**config.mk**
```make
export PLATFORM = asap7
export DESIGN_NAME = frame_pixel_streamer_flat
export DESIGN_NICKNAME = d
export VERILOG_FILES = /design/src/rtl/face_det_pkg.sv /design/src/rtl/frame_pixel_streamer_if.sv /design/src/rtl/pixel_pacer.sv /design/src/rtl/frame_pixel_streamer.sv /design/src/flat_wrapper.sv
export SDC_FILE = /design/constraint.sdc
export NUM_CORES = 1
export LEC_CHECK = 0
export BUFFER_PORTS_ARGS = -buffer_cell BUFx2_ASAP7_75t_R
export CAP_MARGIN = 15
export CORE_MARGIN = 1
export CORE_UTILIZATION = 35
export CORNER = TC
export DETAILED_ROUTE_END_ITERATION = 8
export HOLD_SLACK_MARGIN = 5.0
export PLACE_DENSITY = 0.64
export REMOVE_ABC_BUFFERS = 1
export SYNTH_ARGS = -nofsm -noshare
export SYNTH_HDL_FRONTEND = slang
export SYNTH_SLANG_ARGS = --single-unit
```
**constraint.sdc**
```tcl
# times in ps, capacitances in fF
create_clock -name clk -period 770 [get_ports clk]
set_input_delay 38.5 -clock clk [delete_from_list [all_inputs] [get_ports clk]]
set_output_delay 38.5 -clock clk [all_outputs]
set_load 5 [all_outputs]
```
**src/rtl/face_det_pkg.sv**
```systemverilog
// Shared types and sizing helpers for the frame pixel streamer.
package face_det_pkg;

  typedef enum logic [2:0] {
    ST_IDLE      = 3'd0,
    ST_START     = 3'd1,
    ST_STREAM    = 3'd2,
    ST_DRAIN     = 3'd3,
    ST_WAIT_DONE = 3'd4,
    ST_REPORT    = 3'd5
  } state_t;

  localparam int DEF_IMG_WIDTH  = 64;
  localparam int DEF_IMG_HEIGHT = 64;

  function automatic int frame_pixels(input int w, input int h);
    return w * h;
  endfunction

  // Index width for n items, never below one bit.
  function automatic int idx_width(input int n);
    return (n > 1) ? $clog2(n) : 1;
  endfunction

  localparam int FRAME_PIXELS = frame_pixels(DEF_IMG_WIDTH, DEF_IMG_HEIGHT);
  localparam int FRAME_IDX_W  = idx_width(FRAME_PIXELS);

endpackage

```
**src/rtl/frame_pixel_streamer_if.sv**
```systemverilog
// Frame RAM read port and face_detector drive/result signals.
//
// Signalling: there is no backpressure anywhere on this bundle.
// mem_rd_en is a read strobe; mem_rd_data is valid exactly one cycle after it.
// pixel_valid qualifies pixel_out for one cycle, the detector must accept it.
// det_start is a one-cycle pulse; det_done is a level, its first high cycle counts.
interface frame_pixel_streamer_if #(
  parameter int PIXEL_WIDTH = 8,
  parameter int ADDR_WIDTH  = 17
);
  logic                   mem_rd_en;
  logic [ADDR_WIDTH-1:0]  mem_addr;
  logic [PIXEL_WIDTH-1:0] mem_rd_data;
  logic                   det_start;
  logic [PIXEL_WIDTH-1:0] pixel_out;
  logic                   pixel_valid;
  logic                   det_face_detected;
  logic [7:0]             det_face_x;
  logic [7:0]             det_face_y;
  logic [7:0]             det_face_scale;
  logic                   det_done;

  modport master (
    output mem_rd_en, mem_addr, det_start, pixel_out, pixel_valid,
    input  mem_rd_data, det_face_detected, det_face_x, det_face_y,
           det_face_scale, det_done
  );

  modport slave (
    input  mem_rd_en, mem_addr, det_start, pixel_out, pixel_valid,
    output mem_rd_data, det_face_detected, det_face_x, det_face_y,
           det_face_scale, det_done
  );
endinterface

```
**src/rtl/pixel_pacer.sv**
```systemverilog
// Read-issue pacer: one tick every GAP_CYCLES+1 cycles while enabled,
// the first tick on the first enabled cycle.
module pixel_pacer #(
  parameter int GAP_CYCLES = 0
) (
  input  logic clk,
  input  logic rst,
  input  logic enable,
  output logic tick
);
  localparam int CW = (GAP_CYCLES > 0) ? $clog2(GAP_CYCLES + 1) : 1;
  localparam logic [CW-1:0] LAST = CW'(GAP_CYCLES);

  logic [CW-1:0] cnt;

  // Phase counter; held at zero while disabled so enable rising restarts it.
  always_ff @(posedge clk) begin
    if (rst || !enable) cnt <= '0;
    else if (cnt == LAST) cnt <= '0;
    else cnt <= cnt + CW'(1);
  end

  assign tick = enable && (cnt == '0);
endmodule

```
**src/rtl/frame_pixel_streamer.sv**
```systemverilog
// Reads one frame from RAM, streams it to face_detector and latches the result.
module frame_pixel_streamer
  import face_det_pkg::*;
#(
  parameter int IMG_WIDTH      = DEF_IMG_WIDTH,
  parameter int IMG_HEIGHT     = DEF_IMG_HEIGHT,
  parameter int PIXEL_WIDTH    = 8,
  parameter int ADDR_WIDTH     = 17,
  parameter int GAP_CYCLES     = 0,
  parameter int TIMEOUT_CYCLES = 2000000
) (
  input  logic                  clk,
  input  logic                  rst,
  input  logic                  frame_req,
  input  logic [ADDR_WIDTH-1:0] frame_base_addr,
  output logic                  busy,
  frame_pixel_streamer_if.master bus,
  output logic                  result_valid,
  output logic                  result_face,
  output logic [7:0]            result_x,
  output logic [7:0]            result_y,
  output logic [7:0]            result_scale,
  output logic                  result_timeout,
  output logic                  result_proto_err,
  output state_t                dbg_state
);
  localparam int N_PIX = frame_pixels(IMG_WIDTH, IMG_HEIGHT);
  localparam int IDX_W = idx_width(N_PIX);
  localparam int TO_W  = $clog2(TIMEOUT_CYCLES + 1);
  localparam logic [IDX_W-1:0] LAST_IDX = IDX_W'(N_PIX - 1);
  localparam logic [TO_W-1:0]  TO_LAST  = TO_W'(TIMEOUT_CYCLES - 1);

  state_t                 state, state_nxt;
  logic [ADDR_WIDTH-1:0]  base_q;
  logic [IDX_W-1:0]       idx_q;
  logic                   valid_q;
  logic [PIXEL_WIDTH-1:0] pix_hold_q;
  logic [TO_W-1:0]        to_cnt_q;
  logic                   tick;
  logic                   rd_issue;

  pixel_pacer #(.GAP_CYCLES(GAP_CYCLES)) u_pacer (
    .clk    (clk),
    .rst    (rst),
    .enable (state == ST_STREAM),
    .tick   (tick)
  );

  // State register.
  always_ff @(posedge clk) begin
    if (rst) state <= ST_IDLE;
    else     state <= state_nxt;
  end

  // Next state and read issue; det_done before the last pixel aborts to REPORT.
  always_comb begin
    state_nxt = state;
    rd_issue  = 1'b0;
    case (state)
      ST_IDLE:      if (frame_req) state_nxt = ST_START;
      ST_START:     state_nxt = bus.det_done ? ST_REPORT : ST_STREAM;
      ST_STREAM: begin
        rd_issue = tick;
        if (bus.det_done) state_nxt = ST_REPORT;
        else if (tick && (idx_q == LAST_IDX)) state_nxt = ST_DRAIN;
      end
      ST_DRAIN:     state_nxt = bus.det_done ? ST_REPORT : ST_WAIT_DONE;
      ST_WAIT_DONE: if (bus.det_done || (to_cnt_q == TO_LAST)) state_nxt = ST_REPORT;
      ST_REPORT:    state_nxt = ST_IDLE;
      default:      state_nxt = ST_IDLE;
    endcase
  end

  // Datapath: base/index, pixel valid delay, timeout counter, result latch.
  always_ff @(posedge clk) begin
    if (rst) begin
      base_q           <= '0;
      idx_q            <= '0;
      valid_q          <= 1'b0;
      pix_hold_q       <= '0;
      to_cnt_q         <= '0;
      result_face      <= 1'b0;
      result_x         <= '0;
      result_y         <= '0;
      result_scale     <= '0;
      result_timeout   <= 1'b0;
      result_proto_err <= 1'b0;
    end else begin
      // A read issued in an abort cycle never becomes a pixel.
      valid_q    <= rd_issue && ((state_nxt == ST_STREAM) || (state_nxt == ST_DRAIN));
      pix_hold_q <= bus.pixel_out;
      if ((state == ST_IDLE) && frame_req) begin
        base_q <= frame_base_addr;
        idx_q  <= '0;
      end else if (rd_issue) begin
        idx_q <= idx_q + IDX_W'(1);
      end
      to_cnt_q <= (state == ST_WAIT_DONE) ? to_cnt_q + TO_W'(1) : '0;
      if (state_nxt == ST_REPORT) begin
        result_timeout   <= 1'b0;
        result_proto_err <= 1'b0;
        if ((state == ST_WAIT_DONE) && !bus.det_done) begin
          result_face    <= 1'b0;
          result_x       <= '0;
          result_y       <= '0;
          result_scale   <= '0;
          result_timeout <= 1'b1;
        end else begin
          result_face      <= bus.det_face_detected && (state == ST_WAIT_DONE);
          result_x         <= bus.det_face_x;
          result_y         <= bus.det_face_y;
          result_scale     <= bus.det_face_scale;
          result_proto_err <= (state != ST_WAIT_DONE);
        end
      end
    end
  end

  assign bus.mem_rd_en   = rd_issue;
  assign bus.mem_addr    = base_q + ADDR_WIDTH'(idx_q);
  assign bus.det_start   = (state == ST_START);
  assign bus.pixel_valid = valid_q;
  assign bus.pixel_out   = valid_q ? bus.mem_rd_data : pix_hold_q;
  assign busy            = (state != ST_IDLE);
  assign result_valid    = (state == ST_REPORT);
  assign dbg_state       = state;
endmodule

```
**src/flat_wrapper.sv**
```systemverilog
// flat-port wrapper written by rule: the top's interface ports become plain ports
module frame_pixel_streamer_flat import face_det_pkg::*;
#(
  parameter int IMG_WIDTH      = DEF_IMG_WIDTH,
  parameter int IMG_HEIGHT     = DEF_IMG_HEIGHT,
  parameter int PIXEL_WIDTH    = 8,
  parameter int ADDR_WIDTH     = 17,
  parameter int GAP_CYCLES     = 0,
  parameter int TIMEOUT_CYCLES = 2000000
)
  (clk, rst, frame_req, frame_base_addr, busy, result_valid, result_face, result_x, result_y, result_scale, result_timeout, result_proto_err, dbg_state, bus_mem_rd_en, bus_mem_addr, bus_det_start, bus_pixel_out, bus_pixel_valid, bus_mem_rd_data, bus_det_face_detected, bus_det_face_x, bus_det_face_y, bus_det_face_scale, bus_det_done);
  frame_pixel_streamer_if #(.PIXEL_WIDTH(PIXEL_WIDTH), .ADDR_WIDTH(ADDR_WIDTH)) bus_i ();
  input  logic clk;
  input  logic rst;
  input  logic frame_req;
  input  logic [ADDR_WIDTH-1:0] frame_base_addr;
  output logic busy;
  output logic result_valid;
  output logic result_face;
  output logic [7:0] result_x;
  output logic [7:0] result_y;
  output logic [7:0] result_scale;
  output logic result_timeout;
  output logic result_proto_err;
  output state_t dbg_state;
  output wire logic [$bits(bus_i.mem_rd_en)-1:0] bus_mem_rd_en;
  output wire logic [$bits(bus_i.mem_addr)-1:0] bus_mem_addr;
  output wire logic [$bits(bus_i.det_start)-1:0] bus_det_start;
  output wire logic [$bits(bus_i.pixel_out)-1:0] bus_pixel_out;
  output wire logic [$bits(bus_i.pixel_valid)-1:0] bus_pixel_valid;
  input wire logic [$bits(bus_i.mem_rd_data)-1:0] bus_mem_rd_data;
  input wire logic [$bits(bus_i.det_face_detected)-1:0] bus_det_face_detected;
  input wire logic [$bits(bus_i.det_face_x)-1:0] bus_det_face_x;
  input wire logic [$bits(bus_i.det_face_y)-1:0] bus_det_face_y;
  input wire logic [$bits(bus_i.det_face_scale)-1:0] bus_det_face_scale;
  input wire logic [$bits(bus_i.det_done)-1:0] bus_det_done;
  assign bus_mem_rd_en = bus_i.mem_rd_en;
  assign bus_mem_addr = bus_i.mem_addr;
  assign bus_det_start = bus_i.det_start;
  assign bus_pixel_out = bus_i.pixel_out;
  assign bus_pixel_valid = bus_i.pixel_valid;
  assign bus_i.mem_rd_data = bus_mem_rd_data;
  assign bus_i.det_face_detected = bus_det_face_detected;
  assign bus_i.det_face_x = bus_det_face_x;
  assign bus_i.det_face_y = bus_det_face_y;
  assign bus_i.det_face_scale = bus_det_face_scale;
  assign bus_i.det_done = bus_det_done;
  frame_pixel_streamer #(.IMG_WIDTH(IMG_WIDTH), .IMG_HEIGHT(IMG_HEIGHT), .PIXEL_WIDTH(PIXEL_WIDTH), .ADDR_WIDTH(ADDR_WIDTH), .GAP_CYCLES(GAP_CYCLES), .TIMEOUT_CYCLES(TIMEOUT_CYCLES)) u_core (.clk(clk), .rst(rst), .frame_req(frame_req), .frame_base_addr(frame_base_addr), .busy(busy), .bus(bus_i), .result_valid(result_valid), .result_face(result_face), .result_x(result_x), .result_y(result_y), .result_scale(result_scale), .result_timeout(result_timeout), .result_proto_err(result_proto_err), .dbg_state(dbg_state));
endmodule
```
==> key figures, run 1 <==
Outcome
  – Status: finished, final reports clean

Finish
  – Area occupied by multi-input gates: 34.89 um2
  – Sequential standard cell area: roughly 26 um2
  – P&R area growth vs syn: 23.16%
  – N_diodes: 0
  – Fraction of final layout cells sized beyond drive strength 1: 45.12%
  – Layout Nets: 707
  – Filler cells: 910

Logic synthesis
  – Fraction of the yosys area taken by sequential cells: 40.24%
  – Ys Warns: 1
  – Average size of a mapped cell: 0.1299 um2
  – Dominant synthesized flop cell: DFFHQNx1
  – Flops & latches, synth: 90
  – Number of different library cells in the post-synthesis netlist: 34
  – Async SR Flop Fraction: 0%
  – Synth top area cells: DFFHQNx1 40%, AND3x1 7.6%, NAND2x1 6.4%
  – Area share of the largest cell type after synthesis: 40.24%
  – Summed instance area of the synthesized netlist: 65.22 um2
  – Cell taking the most area after synthesis: DFFHQNx1
  – Synthesized netlist cell count: 502

Worst setup path
  – Crit. Startpoint: u_core.idx_q[0]
  – Critical Path Source Type: flip-flop
  – Data required time of the worst path: 732 ps
  – CP arrival: between 400 and 500 ps
  – Reg2reg start: u_core.to_cnt_q[0]
  – Critical-path maximum fanout: 6
  – Crit path kind: flip-flop to primary output
  – CP Capture Type: primary output

Placement
  – Placer Congestion: between 0.5 and 0.6
  – Worst slack, placed: 334.1 ps
  – Final HPWL DP: 973.5 um
  – Buffers added on ports: 113

Floorplanning
  – DIE WIDTH: 15.65 um
  – Area of the die: 244.9 um2
  – Y dimension of the die: about 16 um
  – Core Footprint: 183.7 um2
  – Initial core utilization: 35.50%
  – Row count: 50
  – Number of primary I/O pins: 114

CTS
  – Number of gates resized after cts: 0
  – CTS Root Cell: BUFx4
  – Clk Latency, worst-skew pair: 66 ps
  – H-tree levels: 3
  – CTS Hold Bufs: 49
  – Maximum buffer depth of the clock tree: 2
  – Clock tree from TritonCTS: done
  – TritonCTS Buffers: 9
  – CTS clock-pin slew for the worst setup and hold paths: 31 ps
  – Clock tree sinks: 90
  – Number of buffers inserted by post-CTS setup repair: 0

Detailed routing
  – Iteration-0 DRC Markers: 61
  – WL final: 1.322 mm
  – Detail Route Antenna Nets: 0
  – Routed len/inst: 1.749 um
  – DRC violations left: 0
  – Number of iterations in the first detailed-routing pass: 4
  – Average via count per standard cell: 6.329
  – Number of vias in the routed layout: 4785

Global route
  – Global routing M4 resource utilization: 2.270%
  – Via count of the first global-routing pass: 4691
  – Most Crowded Layer GR: M2
  – GR Layer Usage M2: 15.63%
  – Largest net degree at the start of global routing: 34
  – Congestion Overflow GR: 0
  – Overall track demand over capacity in global routing: ~6.7%
  – Global-route track usage on M3: 12.36%
  – Global-route wire length before repair: 2.162 mm

Pwr
  – Static leakage: 74.29 nW
  – Worst IR Drop VDD: 0.0009861 V
  – Power per Cell Area: 4086 mW/mm2

Job
  – Maximum capacitance violations: 0

STA
  – Unrepaired setup endpoints after global routing: false
  – Max-slew headroom: 32.42%
  – TNS Setup: 0 ps
  – Worst Tran Pin Value: 216.3 ps
  – Maximum clock skew at final layout: 4.577 ps
  – Worst-case setup margin in the final layout: 260.1 ps
  – Final hold violation count: 0
  – Max Freq: 1961 MHz
  – Max-slew violation total from the final report: 0
  – Final Setup Violations: 0
  – Fraction of the cycle the final worst path needs: 66.22%
  – Shortest period the worst path allows: 509.9 ps

Min path
  – Hold Crit Start: bus_det_face_detected
  – Worst min path class: input port to flip-flop
## synthesized netlist by cell type (2+ instances only)
library cell  number
MAJx2              9
XNOR2x2           15
DFFHQNx1          90
OR4x1              5
AND3x1            57
OAI21x1           16
BUFx2             26
AND4x1             3
AO32x1             2
AO21x1            36
NAND2x1           48
INVx1             49
OR5x1              6
OR3x1             10
OA21x2             4
OA211x2           20
OR2x2             17
NOR2x1            30
OA22x2             3
FAx1               2
AND2x2            24
XOR2x2            18
## logic make-up after synthesis
logic type,after synthesis,synth area share [%]
simple gates,204,28.08
fa+ha+maj,11,2.437
flops,90,40.24
compound gates,88,14.87
xor+xnor,33,8.115
other cells,1,0.06707
buf+inv,75,6.193
## cell usage in the layout, fill, tap and decap left out, drive strengths merged, types with 2 or more instances in the layout
cell	count
FA	2
AND4	3
NOR2	30
OA21	4
OR4	5
AND3	57
XOR2	18
AO21	36
DFFHQN	90
OA22	3
AND2	25
OA211	20
OAI21	16
OR3	11
OR5	6
AO32	2
MAJ	9
OR2	17
NAND2	48
BUF	174
INV	54
XNOR2	15
## sequential cells by signal, indices dropped and copies added (netlist names)
signal and flops:
u_core.u_pacer.cnt 1, u_core.to_cnt_q 21, u_core.pix_hold_q 8, u_core.result_face 1, u_core.dbg_state 3, u_core.result_y 8, u_core.base_q 17, u_core.bus.pixel_valid 1
u_core.result_x 8, u_core.result_timeout 1, u_core.idx_q 12, u_core.result_scale 8, u_core.result_proto_err 1
## stage by stage
stage                     util (%)  hold slack (ps)  instance area (um2)  power [mW]  cells
after floorplan                  -            34.19                63.32      0.2180    476
after global placement       40.59            58.93                74.56      0.2393    690
after detailed placement     40.59            58.93                74.56      0.2397    690
after CTS                    43.68            5.424                80.25      0.3306    755
after global routing         43.72            6.401                80.32      0.3388    756
final                        43.72            11.44                80.32      0.3282    756
## final cells by class
class / count / share of cell area [%]
repair buffers: 164 / 14.90
multi-input cells: 336 / 43.44
clock inverters: 6 / 0.9439
well taps: 100 / 3.630
tie cells: 1 / 0.05446
clock buffers: 10 / 1.688
inverters: 49 / 2.668
flip-flops and latches: 90 / 32.67
## path summary, 6_finish.rpt
check	endpoint	depth (start not counted)	slack [ps]
max	bus_mem_addr[11]	11	260
min	u_core.result_face	3	11
max reg2reg	u_core.result_face	6	398
min reg2reg	u_core.result_proto_err	1	59
## worst max-delay path: stages, from the launching register on
cell	delay, ps
DFFHQNx1	76
NOR2x1	23
FAx1	28
INVx1	21
FAx1	28
MAJx2	37
OA221x2	33
OR3x1	35
MAJx2	34
OA211x2	32
AO221x1	30
BUFx2	27
## layer usage
layer  vias to the layer above  wire length (um)
M7                           -                 0
M6                           0                 0
M5                           0                55
M4                          62               115
M3                         238               599
M2                        2518               553
M1                        1967                 -
## power breakdown
| part | leakage, nW | internal (mW) | switching, mW |
|---|---|---|---|
| registers | 19.9 | 0.150 | 0.00837 |
| clock network | 2.44 | 0.0384 | 0.0521 |
| logic | 51.9 | 0.0356 | 0.0433 |
| total | 74.3 | 0.224 | 0.104 |
No activity file was read; power rests on OpenSTA's default activity.
==> run 2, diff against run 1 <==
==> constraint.sdc (replaced) <==
# times in ps, capacitances in fF
create_clock -name clk -period 486 [get_ports clk]
set_input_delay 24.3 -clock clk [delete_from_list [all_inputs] [get_ports clk]]
set_output_delay 24.3 -clock clk [all_outputs]
set_load 5 [all_outputs]
==> run 2 against run 1 <==
Effect of this change: register-to-register slack got worse by 300 ps; clock power increased by 55%; first-iteration DRC count increased by 16%; setup slack got worse by 240 ps; clock-buffer cell count increased by 3; global-route usage increased by 0.25 points; critical path depth unchanged; sequential share of layout area decreased by 1.3 points; largest power group unchanged; highest routed layer unchanged.
==> key figures, run 2 (synthesized netlist as in run 1, its figures left out) <==
Outcome
  – Status: finished, final reports clean (unchanged)

Floorplanning
  – Area of the die: 244.9 um2 (unchanged)
  – Number of primary I/O pins: 114 (unchanged)
  – Y dimension of the die: 15.65 um (unchanged)
  – Core Footprint: 183.7 um2 (unchanged)
  – Row count: 50 (unchanged)
  – DIE WIDTH: 15.65 um (unchanged)
  – Initial core utilization: 35.50% (unchanged)

CTS
  – Clock tree from TritonCTS: done (unchanged)
  – H-tree levels: 3 (unchanged)
  – CTS Root Cell: BUFx4 (unchanged)
  – TritonCTS Buffers: 9 (unchanged)
  – Clk Latency, worst-skew pair: 65 ps (was 66 ps)
  – Clock tree sinks: 90 (unchanged)
  – CTS clock-pin slew for the worst setup and hold paths: 27 ps (was 31 ps)
  – Maximum buffer depth of the clock tree: 2 (unchanged)

Pwr
  – Total Power Consumption: 523.9 uW (was 328.2 uW)
  – Worst IR Drop VDD: 0.001938 V (was 0.0009861 V)
  – Static leakage: 78.13 nW (was 74.29 nW)
  – Power per Cell Area: 6254 mW/mm2 (was 4086 mW/mm2)

Worst setup path
  – Crit. Startpoint: u_core.idx_q[0] (unchanged)
  – Number of buffers and inverters on the critical path: 2 (unchanged)
  – Critical Path Source Type: flip-flop (unchanged)
  – Stages on worst setup path: 11 (unchanged)
  – Highest-delay cell along the critical path: DFFHQNx1 (unchanged)
  – CP Capture Type: primary output (unchanged)
  – Critical-path maximum fanout: 3 (was 6)
  – Data required time of the worst path: 462 ps (was 732 ps)
  – Reg2reg start: u_core.to_cnt_q[0] (unchanged)
  – Critical path cell sequence: NOR2x1 > FAx1 > INVx1 > FAx1 > MAJx2 > OA221x2 > OR3x1 > MAJx2 > OA211x2 > AO221x1 > BUFx3 (was NOR2x1 > FAx1 > INVx1 > FAx1 > MAJx2 > OA221x2 > OR3x1 > MAJx2 > OA211x2 > AO221x1 > BUFx2)
  – Depth of the worst register-to-register path: 7 (was 6)
  – CP arrival: 441 ps (was 471 ps)
  – CP top delay family: adder cells (unchanged)
  – Crit path kind: flip-flop to primary output (unchanged)
  – Maximum cell stage delay along the critical path: 60 ps (was 76 ps)

STA
  – Fraction of the cycle the final worst path needs: 95.64%
  – Max-slew headroom: 39.79% (was 32.42%)
  – Worst-case setup margin in the final layout: 21.17 ps (was 260.1 ps)
  – Shortest period the worst path allows: 464.8 ps
  – TNS Setup: 0 ps (unchanged)
  – Unrepaired setup endpoints after global routing: false (unchanged)
  – Final Setup Violations: 0 (unchanged)
  – Max-slew violation total from the final report: 0 (unchanged)
  – Maximum clock skew at final layout: 4.701 ps (was 4.577 ps)
  – Worst Tran Pin Value: 192.7 ps (was 216.3 ps)
  – Max Freq: 2151 MHz
  – Final hold violation count: 0 (unchanged)

Finish
  – Register with the highest flop count: u_core.to_cnt_q (unchanged)
  – Sequential standard cell area: 26.24 um2 (unchanged)
  – Layout Nets: 756 (was 707)
  – Fraction of final layout cells sized beyond drive strength 1: 49.08% (was 45.12%)
  – Commonest non-fill, non-tap cell in the layout: BUFx2 (unchanged)
  – Area occupied by multi-input gates: 34.89 um2 (unchanged)
  – N_diodes: 0 (unchanged)
  – Commonest non-fill, non-tap cells in the layout: 207 x BUFx2, 90 x DFFHQNx1, 57 x AND3x1 (was 163 x BUFx2, 90 x DFFHQNx1, 57 x AND3x1)
  – P&R area growth vs syn: 28.44% (was 23.16%)
  – Max FFs per register: 21 (unchanged)
  – Post-Layout Inst Area: 83.76 um2 (was 80.32 um2)
  – Filler cells: 934 (was 910)
  – Top Registers: u_core.to_cnt_q: 21 flops, u_core.base_q: 17 flops, u_core.idx_q: 12 flops (unchanged)

Placement
  – Buffers added on ports: 113 (unchanged)
  – Worst slack, placed: 62.33 ps (was 334.1 ps)
  – Final HPWL DP: 983.1 um (was 973.5 um)
  – Instance area at placement: 74.74 um2 (was 74.56 um2)
  – Placer Congestion: 0.5620 (was 0.5603)

Global route
  – Congestion Overflow GR: 0 (unchanged)
  – Via count of the first global-routing pass: 4833 (was 4691)
  – Overall track demand over capacity in global routing: 6.946% (was 6.692%)
  – Global-route wire length before repair: 2.236 mm (was 2.162 mm)
  – Largest net degree at the start of global routing: 28 (was 34)

Detailed routing
  – WL final: 1.385 mm (was 1.322 mm)
  – Average via count per standard cell: 6.222 (was 6.329)
  – Iteration-0 DRC Markers: 71 (was 61)
  – Wl on M2: 552 um (was 553 um)
  – M3 wire length: 631 um (was 599 um)
  – M4 routed WL: 135 um (was 115 um)
  – Number of vias in the routed layout: 5009 (was 4785)
  – Detail Route Antenna Nets: 0 (unchanged)
  – Number of iterations in the first detailed-routing pass: 4 (unchanged)
  – Routed len/inst: 1.720 um (was 1.749 um)
  – DRC violations left: 0 (unchanged)

Min path
  – Hold Crit Start: bus_mem_rd_data[2] (was bus_det_face_detected)
  – Cells on Worst Hold Path: 5 (was 3)
  – Worst min path class: input port to flip-flop (unchanged)

Job
  – Maximum capacitance violations: 0 (unchanged)
## run 2: changes by cell type in the layout (fill, tap and decap cells not counted), sizes merged
cell and change:
BUF +52, CKINVDC -1, INV -2
## run 2: worst reg2reg max path, stage by stage (launching register included)
cell and delay (ps):
DFFHQNx1 71, OR5x1 66, NOR3x1 28, AO31x2 28, AND2x2 28, NOR2x1 75
AO33x2 74, BUFx2 20
## run 2: stage by stage
stage / utilization (%) / hold WS, ps / instances
final: 45.60 / 10.35 / 805
after global routing: 45.60 / 5.525 / 805
after CTS: 45.41 / 5.438 / 801
after detailed placement: 40.68 / 54.66 / 692
after global placement: 40.68 / 54.08 / 692
after floorplan: - / 19.99 / 476
## run 2: layout make-up
class,instances,share of cell area [%]
clock buffer,13,1.984
clock inverter,3,0.2611
inverter,49,2.576
multi-input combinational,336,41.65
sequential,90,31.33
tap,100,3.481
tie,1,0.05222
timing repair buffer,213,18.66
## run 2: final timing paths
| kind | to | slack (ps) |
|---|---|---|
| max | bus_mem_addr[11] | 21 |
| min reg2reg | u_core.result_proto_err | 59 |
| min | u_core.pix_hold_q[2] | 10 |
| max reg2reg | u_core.result_face | 94 |
## run 2: timing repair
| action | CTS | global route |
|---|---|---|
| endpoints found under the setup margin | 2 | 2 |
| endpoints found under the hold margin | 51 | 3 |
| pin swaps | 0 | 5 |
| setup buffers | 2 | 1 |
| gates resized for setup | 0 | 2 |
| hold buffers | 91 | 3 |
## run 2: per-layer routing
layer	vias to the layer above	share of wire [%]	GRT usage (%)
M1	2064	-	-
M2	2609	40	15.37
M3	268	46	13.30
M4	68	9.7	2.512
M5	0	4.8	2.812
M6	0	0	0
M7	-	0	0
## run 2: report_power, final
part,internal (mW),switching [mW],total [mW],leakage (nW)
Clock,0.0658,0.0745,0.140,2.36
Sequential,0.238,0.0131,0.252,19.9
Combinational,0.0616,0.0704,0.132,55.9
==> run 3, diff against run 2 <==
--- a/config.mk
+++ b/config.mk
@@ -5,6 +5,7 @@
 export SDC_FILE = /design/constraint.sdc
 export NUM_CORES = 1
 export LEC_CHECK = 0
+export ABC_AREA = 1
 export BUFFER_PORTS_ARGS = -buffer_cell BUFx2_ASAP7_75t_R
 export CAP_MARGIN = 15
 export CORE_MARGIN = 1
@@ -12,7 +13,7 @@
 export CORNER = TC
 export DETAILED_ROUTE_END_ITERATION = 8
 export HOLD_SLACK_MARGIN = 5.0
-export PLACE_DENSITY = 0.64
+export PLACE_DENSITY = 0.63
 export REMOVE_ABC_BUFFERS = 1
 export SYNTH_ARGS = -nofsm -noshare
 export SYNTH_HDL_FRONTEND = slang
==> run 3 against run 2 <==
Effect of this change: sequential power barely moved; synthesized area rose by 15%; critical path depth fell by 1; die area rose by 13%; sequential share of layout area fell by 2.8 points; cell area rose by 9.9%; via count rose by 7.0%; global-route usage fell by 0.60 points; clock skew barely moved; worst hold slack improved by 0.32 ps; setup slack improved by 43 ps; highest routed layer unchanged.
==> key figures, run 3 <==
Detailed routing
  – Wl on M2: 576 um (was 552 um)
  – Iteration-0 DRC Markers: 33 (was 71)
  – Detail Route Antenna Nets: 0 (unchanged)
  – Number of iterations in the first detailed-routing pass: 3 (was 4)
  – Average via count per standard cell: 5.802 (was 6.222)
  – Routed len/inst: 1.521 um (was 1.720 um)
  – Number of vias in the routed layout: 5361 (was 5009)
  – M4 routed WL: 126 um (was 135 um)
  – M3 wire length: 654 um (was 631 um)
  – WL final: 1.405 mm (was 1.385 mm)
  – DRC violations left: 0 (unchanged)

STA
  – Shortest period the worst path allows: 421.4 ps (was 464.8 ps)
  – Final Setup Violations: 0 (unchanged)
  – Max Freq: 2373 MHz (was 2151 MHz)
  – Unrepaired setup endpoints after global routing: false (unchanged)
  – Fraction of the cycle the final worst path needs: 86.71% (was 95.64%)
  – TNS Setup: 0 ps (unchanged)
  – Worst-case setup margin in the final layout: 64.57 ps (was 21.17 ps)
  – Worst Tran Pin Value: 168.0 ps (was 192.7 ps)
  – Maximum clock skew at final layout: 4.655 ps (was 4.701 ps)
  – Max-slew violation total from the final report: 0 (unchanged)
  – Final hold violation count: 0 (unchanged)
  – Max-slew headroom: 47.50% (was 39.79%)

Finish
  – Commonest non-fill, non-tap cells in the layout: 187 x BUFx2, 101 x NOR2x1, 95 x INVx1 (was 207 x BUFx2, 90 x DFFHQNx1, 57 x AND3x1)
  – Filler cells: 1118 (was 934)
  – Post-Layout Inst Area: 92.07 um2 (was 83.76 um2)
  – Top Registers: u_core.to_cnt_q: 21 flops, u_core.base_q: 17 flops, u_core.idx_q: 12 flops (unchanged)
  – Max FFs per register: 21 (unchanged)
  – Register with the highest flop count: u_core.to_cnt_q (unchanged)
  – Fraction of final layout cells sized beyond drive strength 1: 39.61% (was 49.08%)
  – P&R area growth vs syn: 23.24% (was 28.44%)
  – N_diodes: 0 (unchanged)
  – Final standard cell count with taps included and fillers excluded: 924 (was 805)
  – Layout Nets: 869 (was 756)
  – Commonest non-fill, non-tap cell in the layout: BUFx2 (unchanged)

CTS
  – H-tree levels: 3 (unchanged)
  – Number of buffers inserted by post-CTS setup repair: 0 (was 2)
  – TritonCTS Buffers: 9 (unchanged)
  – Clock tree sinks: 90 (unchanged)
  – Clock tree from TritonCTS: done (unchanged)
  – Maximum buffer depth of the clock tree: 2 (unchanged)
  – Clk Latency, worst-skew pair: 66 ps (was 65 ps)
  – CTS clock-pin slew for the worst setup and hold paths: 29 ps (was 27 ps)
  – CTS Root Cell: BUFx4 (unchanged)
  – Number of gates resized after cts: 0 (unchanged)

Logic synthesis
  – Ys Warns: 1 (unchanged)
  – Count leader, synth: NOR2x1 (was DFFHQNx1)
  – Flops & latches, synth: 90 (unchanged)
  – Async SR Flop Fraction: 0% (unchanged)
  – Fraction of the yosys area taken by sequential cells: 35.13% (was 40.24%)
  – Cell taking the most area after synthesis: DFFHQNx1 (unchanged)
  – Average size of a mapped cell: 0.1180 um2 (was 0.1299 um2)
  – Dominant synthesized flop cell: DFFHQNx1 (unchanged)
  – Area share of the largest cell type after synthesis: 35.13% (was 40.24%)
  – Synth top area cells: DFFHQNx1 35%, NOR2x1 12%, NAND2x1 8.7% (was DFFHQNx1 40%, AND3x1 7.6%, NAND2x1 6.4%)
  – Number of different library cells in the post-synthesis netlist: 31 (was 34)
  – Most common library cells after synthesis: 101 x NOR2x1, 96 x INVx1, 90 x DFFHQNx1, 74 x NAND2x1, 45 x AND2x2 (was 90 x DFFHQNx1, 57 x AND3x1, 49 x INVx1, 48 x NAND2x1, 36 x AO21x1)
  – Summed instance area of the synthesized netlist: 74.71 um2 (was 65.22 um2)
  – Synthesized netlist cell count: 633 (was 502)

Job
  – Maximum capacitance violations: 0 (unchanged)

Floorplanning
  – Number of primary I/O pins: 114 (unchanged)
  – DIE WIDTH: 16.61 um (was 15.65 um)
  – Row count: 53 (was 50)
  – Core Footprint: 208.6 um2 (was 183.7 um2)
  – Y dimension of the die: 16.61 um (was 15.65 um)
  – Initial core utilization: 35.81% (was 35.50%)
  – Area of the die: 275.9 um2 (was 244.9 um2)

Outcome
  – Status: finished, final reports clean (unchanged)

Worst setup path
  – Critical-path maximum fanout: 5 (was 3)
  – Critical Path Source Type: flip-flop (unchanged)
  – Data required time of the worst path: 462 ps (about the same)
  – CP Capture Type: primary output (unchanged)
  – Crit path kind: flip-flop to primary output (unchanged)
  – CP arrival: 397 ps (was 441 ps)
  – Depth of the worst register-to-register path: 9 (was 7)

Global route
  – Via count of the first global-routing pass: 5202 (was 4833)
  – Largest net degree at the start of global routing: 36 (was 28)
  – Congestion Overflow GR: 0 (unchanged)
  – Overall track demand over capacity in global routing: 6.343% (was 6.946%)
  – Global-route wire length before repair: 2.327 mm (was 2.236 mm)

Min path
  – Worst min path class: input port to flip-flop (unchanged)
  – Cells on Worst Hold Path: 4 (was 5)

Pwr
  – Worst IR Drop VDD: 0.001886 V (was 0.001938 V)
  – Static leakage: 81.28 nW (was 78.13 nW)
  – Power per Cell Area: 5951 mW/mm2 (was 6254 mW/mm2)

Placement
  – Number of cells after detailed placement: 836 (was 692)
  – Placer Congestion: 0.5322 (was 0.5620)
  – Final HPWL DP: 1.041 mm (was 983.1 um)
  – Instance area at placement: 84.59 um2 (was 74.74 um2)
  – Buffers added on ports: 113 (unchanged)
  – Worst slack, placed: 138.9 ps (was 62.33 ps)
-- run 3: cell types whose count changed in the layout (fill, tap and decap cells not counted), sizes merged, moves of 14 or more --
cell / delta
NAND2: +28
INV: +51
AO21: -15
AOI21: +14
BUF: -24
OAI21: +22
AND2: +20
NOR2: +80
AND3: -23
-- run 3: layout make-up --
| class | instances | area, um2 | area share, % |
|---|---|---|---|
| clock buffer | 13 | 1.706 | 1.853 |
| tie | 1 | 0.04374 | 0.04751 |
| tap | 106 | 3.091 | 3.357 |
| multi-input combinational | 421 | 42.09 | 45.72 |
| clock inverter | 3 | 0.5249 | 0.5701 |
| timing repair buffer | 189 | 13.84 | 15.03 |
| sequential | 90 | 26.24 | 28.50 |
| inverter | 101 | 4.534 | 4.925 |
-- run 3: metal layers --
layer	global-route usage (%)	part of all wire (%)
M2	13.64	41
M3	12.38	47
M4	3.123	9.0
M5	1.893	3.4
M6	0	0
M7	0	0
-- run 3: per-stage QoR --
step / util (%) / hold slack [ps] / total power, mW
after floorplan: - / 19.01 / 0.3666
after global placement: 40.55 / 47.15 / 0.3989
after detailed placement: 40.55 / 48.06 / 0.3990
after CTS: 44.13 / 6.904 / 0.5532
after global routing: 44.13 / 5.545 / 0.5659
final: 44.13 / 10.67 / 0.5480
-- run 3: where the power goes --
part / switching (mW) / internal, mW
registers: 0.00962 / 0.240
logic: 0.0863 / 0.0624
clock network: 0.0793 / 0.0706
-- run 3: final timing paths --
path | startpoint | end | slack [ps]
setup / recovery | u_core.idx_q[0] | bus_mem_addr[11] | 65
hold / removal | bus_mem_rd_data[5] | u_core.pix_hold_q[5] | 11
setup reg to reg | u_core.dbg_state[0] | u_core.result_scale[1] | 148
hold reg to reg | u_core.to_cnt_q[14] | u_core.to_cnt_q[14] | 62
-- run 3: logic make-up (layout without fill, tap and decap cells) --
logic type                 after synthesis  after routing  synth area share, %
buffers and inverters                  121            306                8.470
AOI/OAI and AO/OA                      103            103                15.16
and+or+nand+nor                        294            294                35.95
xor gates and xnor gates                21             21                4.508
DFF                                     90             90                35.13
adders and majority gates                3              3               0.7221
other                                    1              1              0.05855
-- run 3: timing repair --
action                                  4_1_cts  5_1_grt
hold buffers                                 72        0
endpoints found under the setup margin        0        0
endpoints found under the hold margin        54        0
-- run 3: critical path, cell delays in order (launching register included) --
cell and delay (ps):
DFFHQNx1 76, NOR2x1 23, FAx1 45, INVx1 24, FAx1 32, INVx1 21, AND4x1 22, NOR2x1 15
OAI21x1 12, XOR2x2 33, BUFx2 27
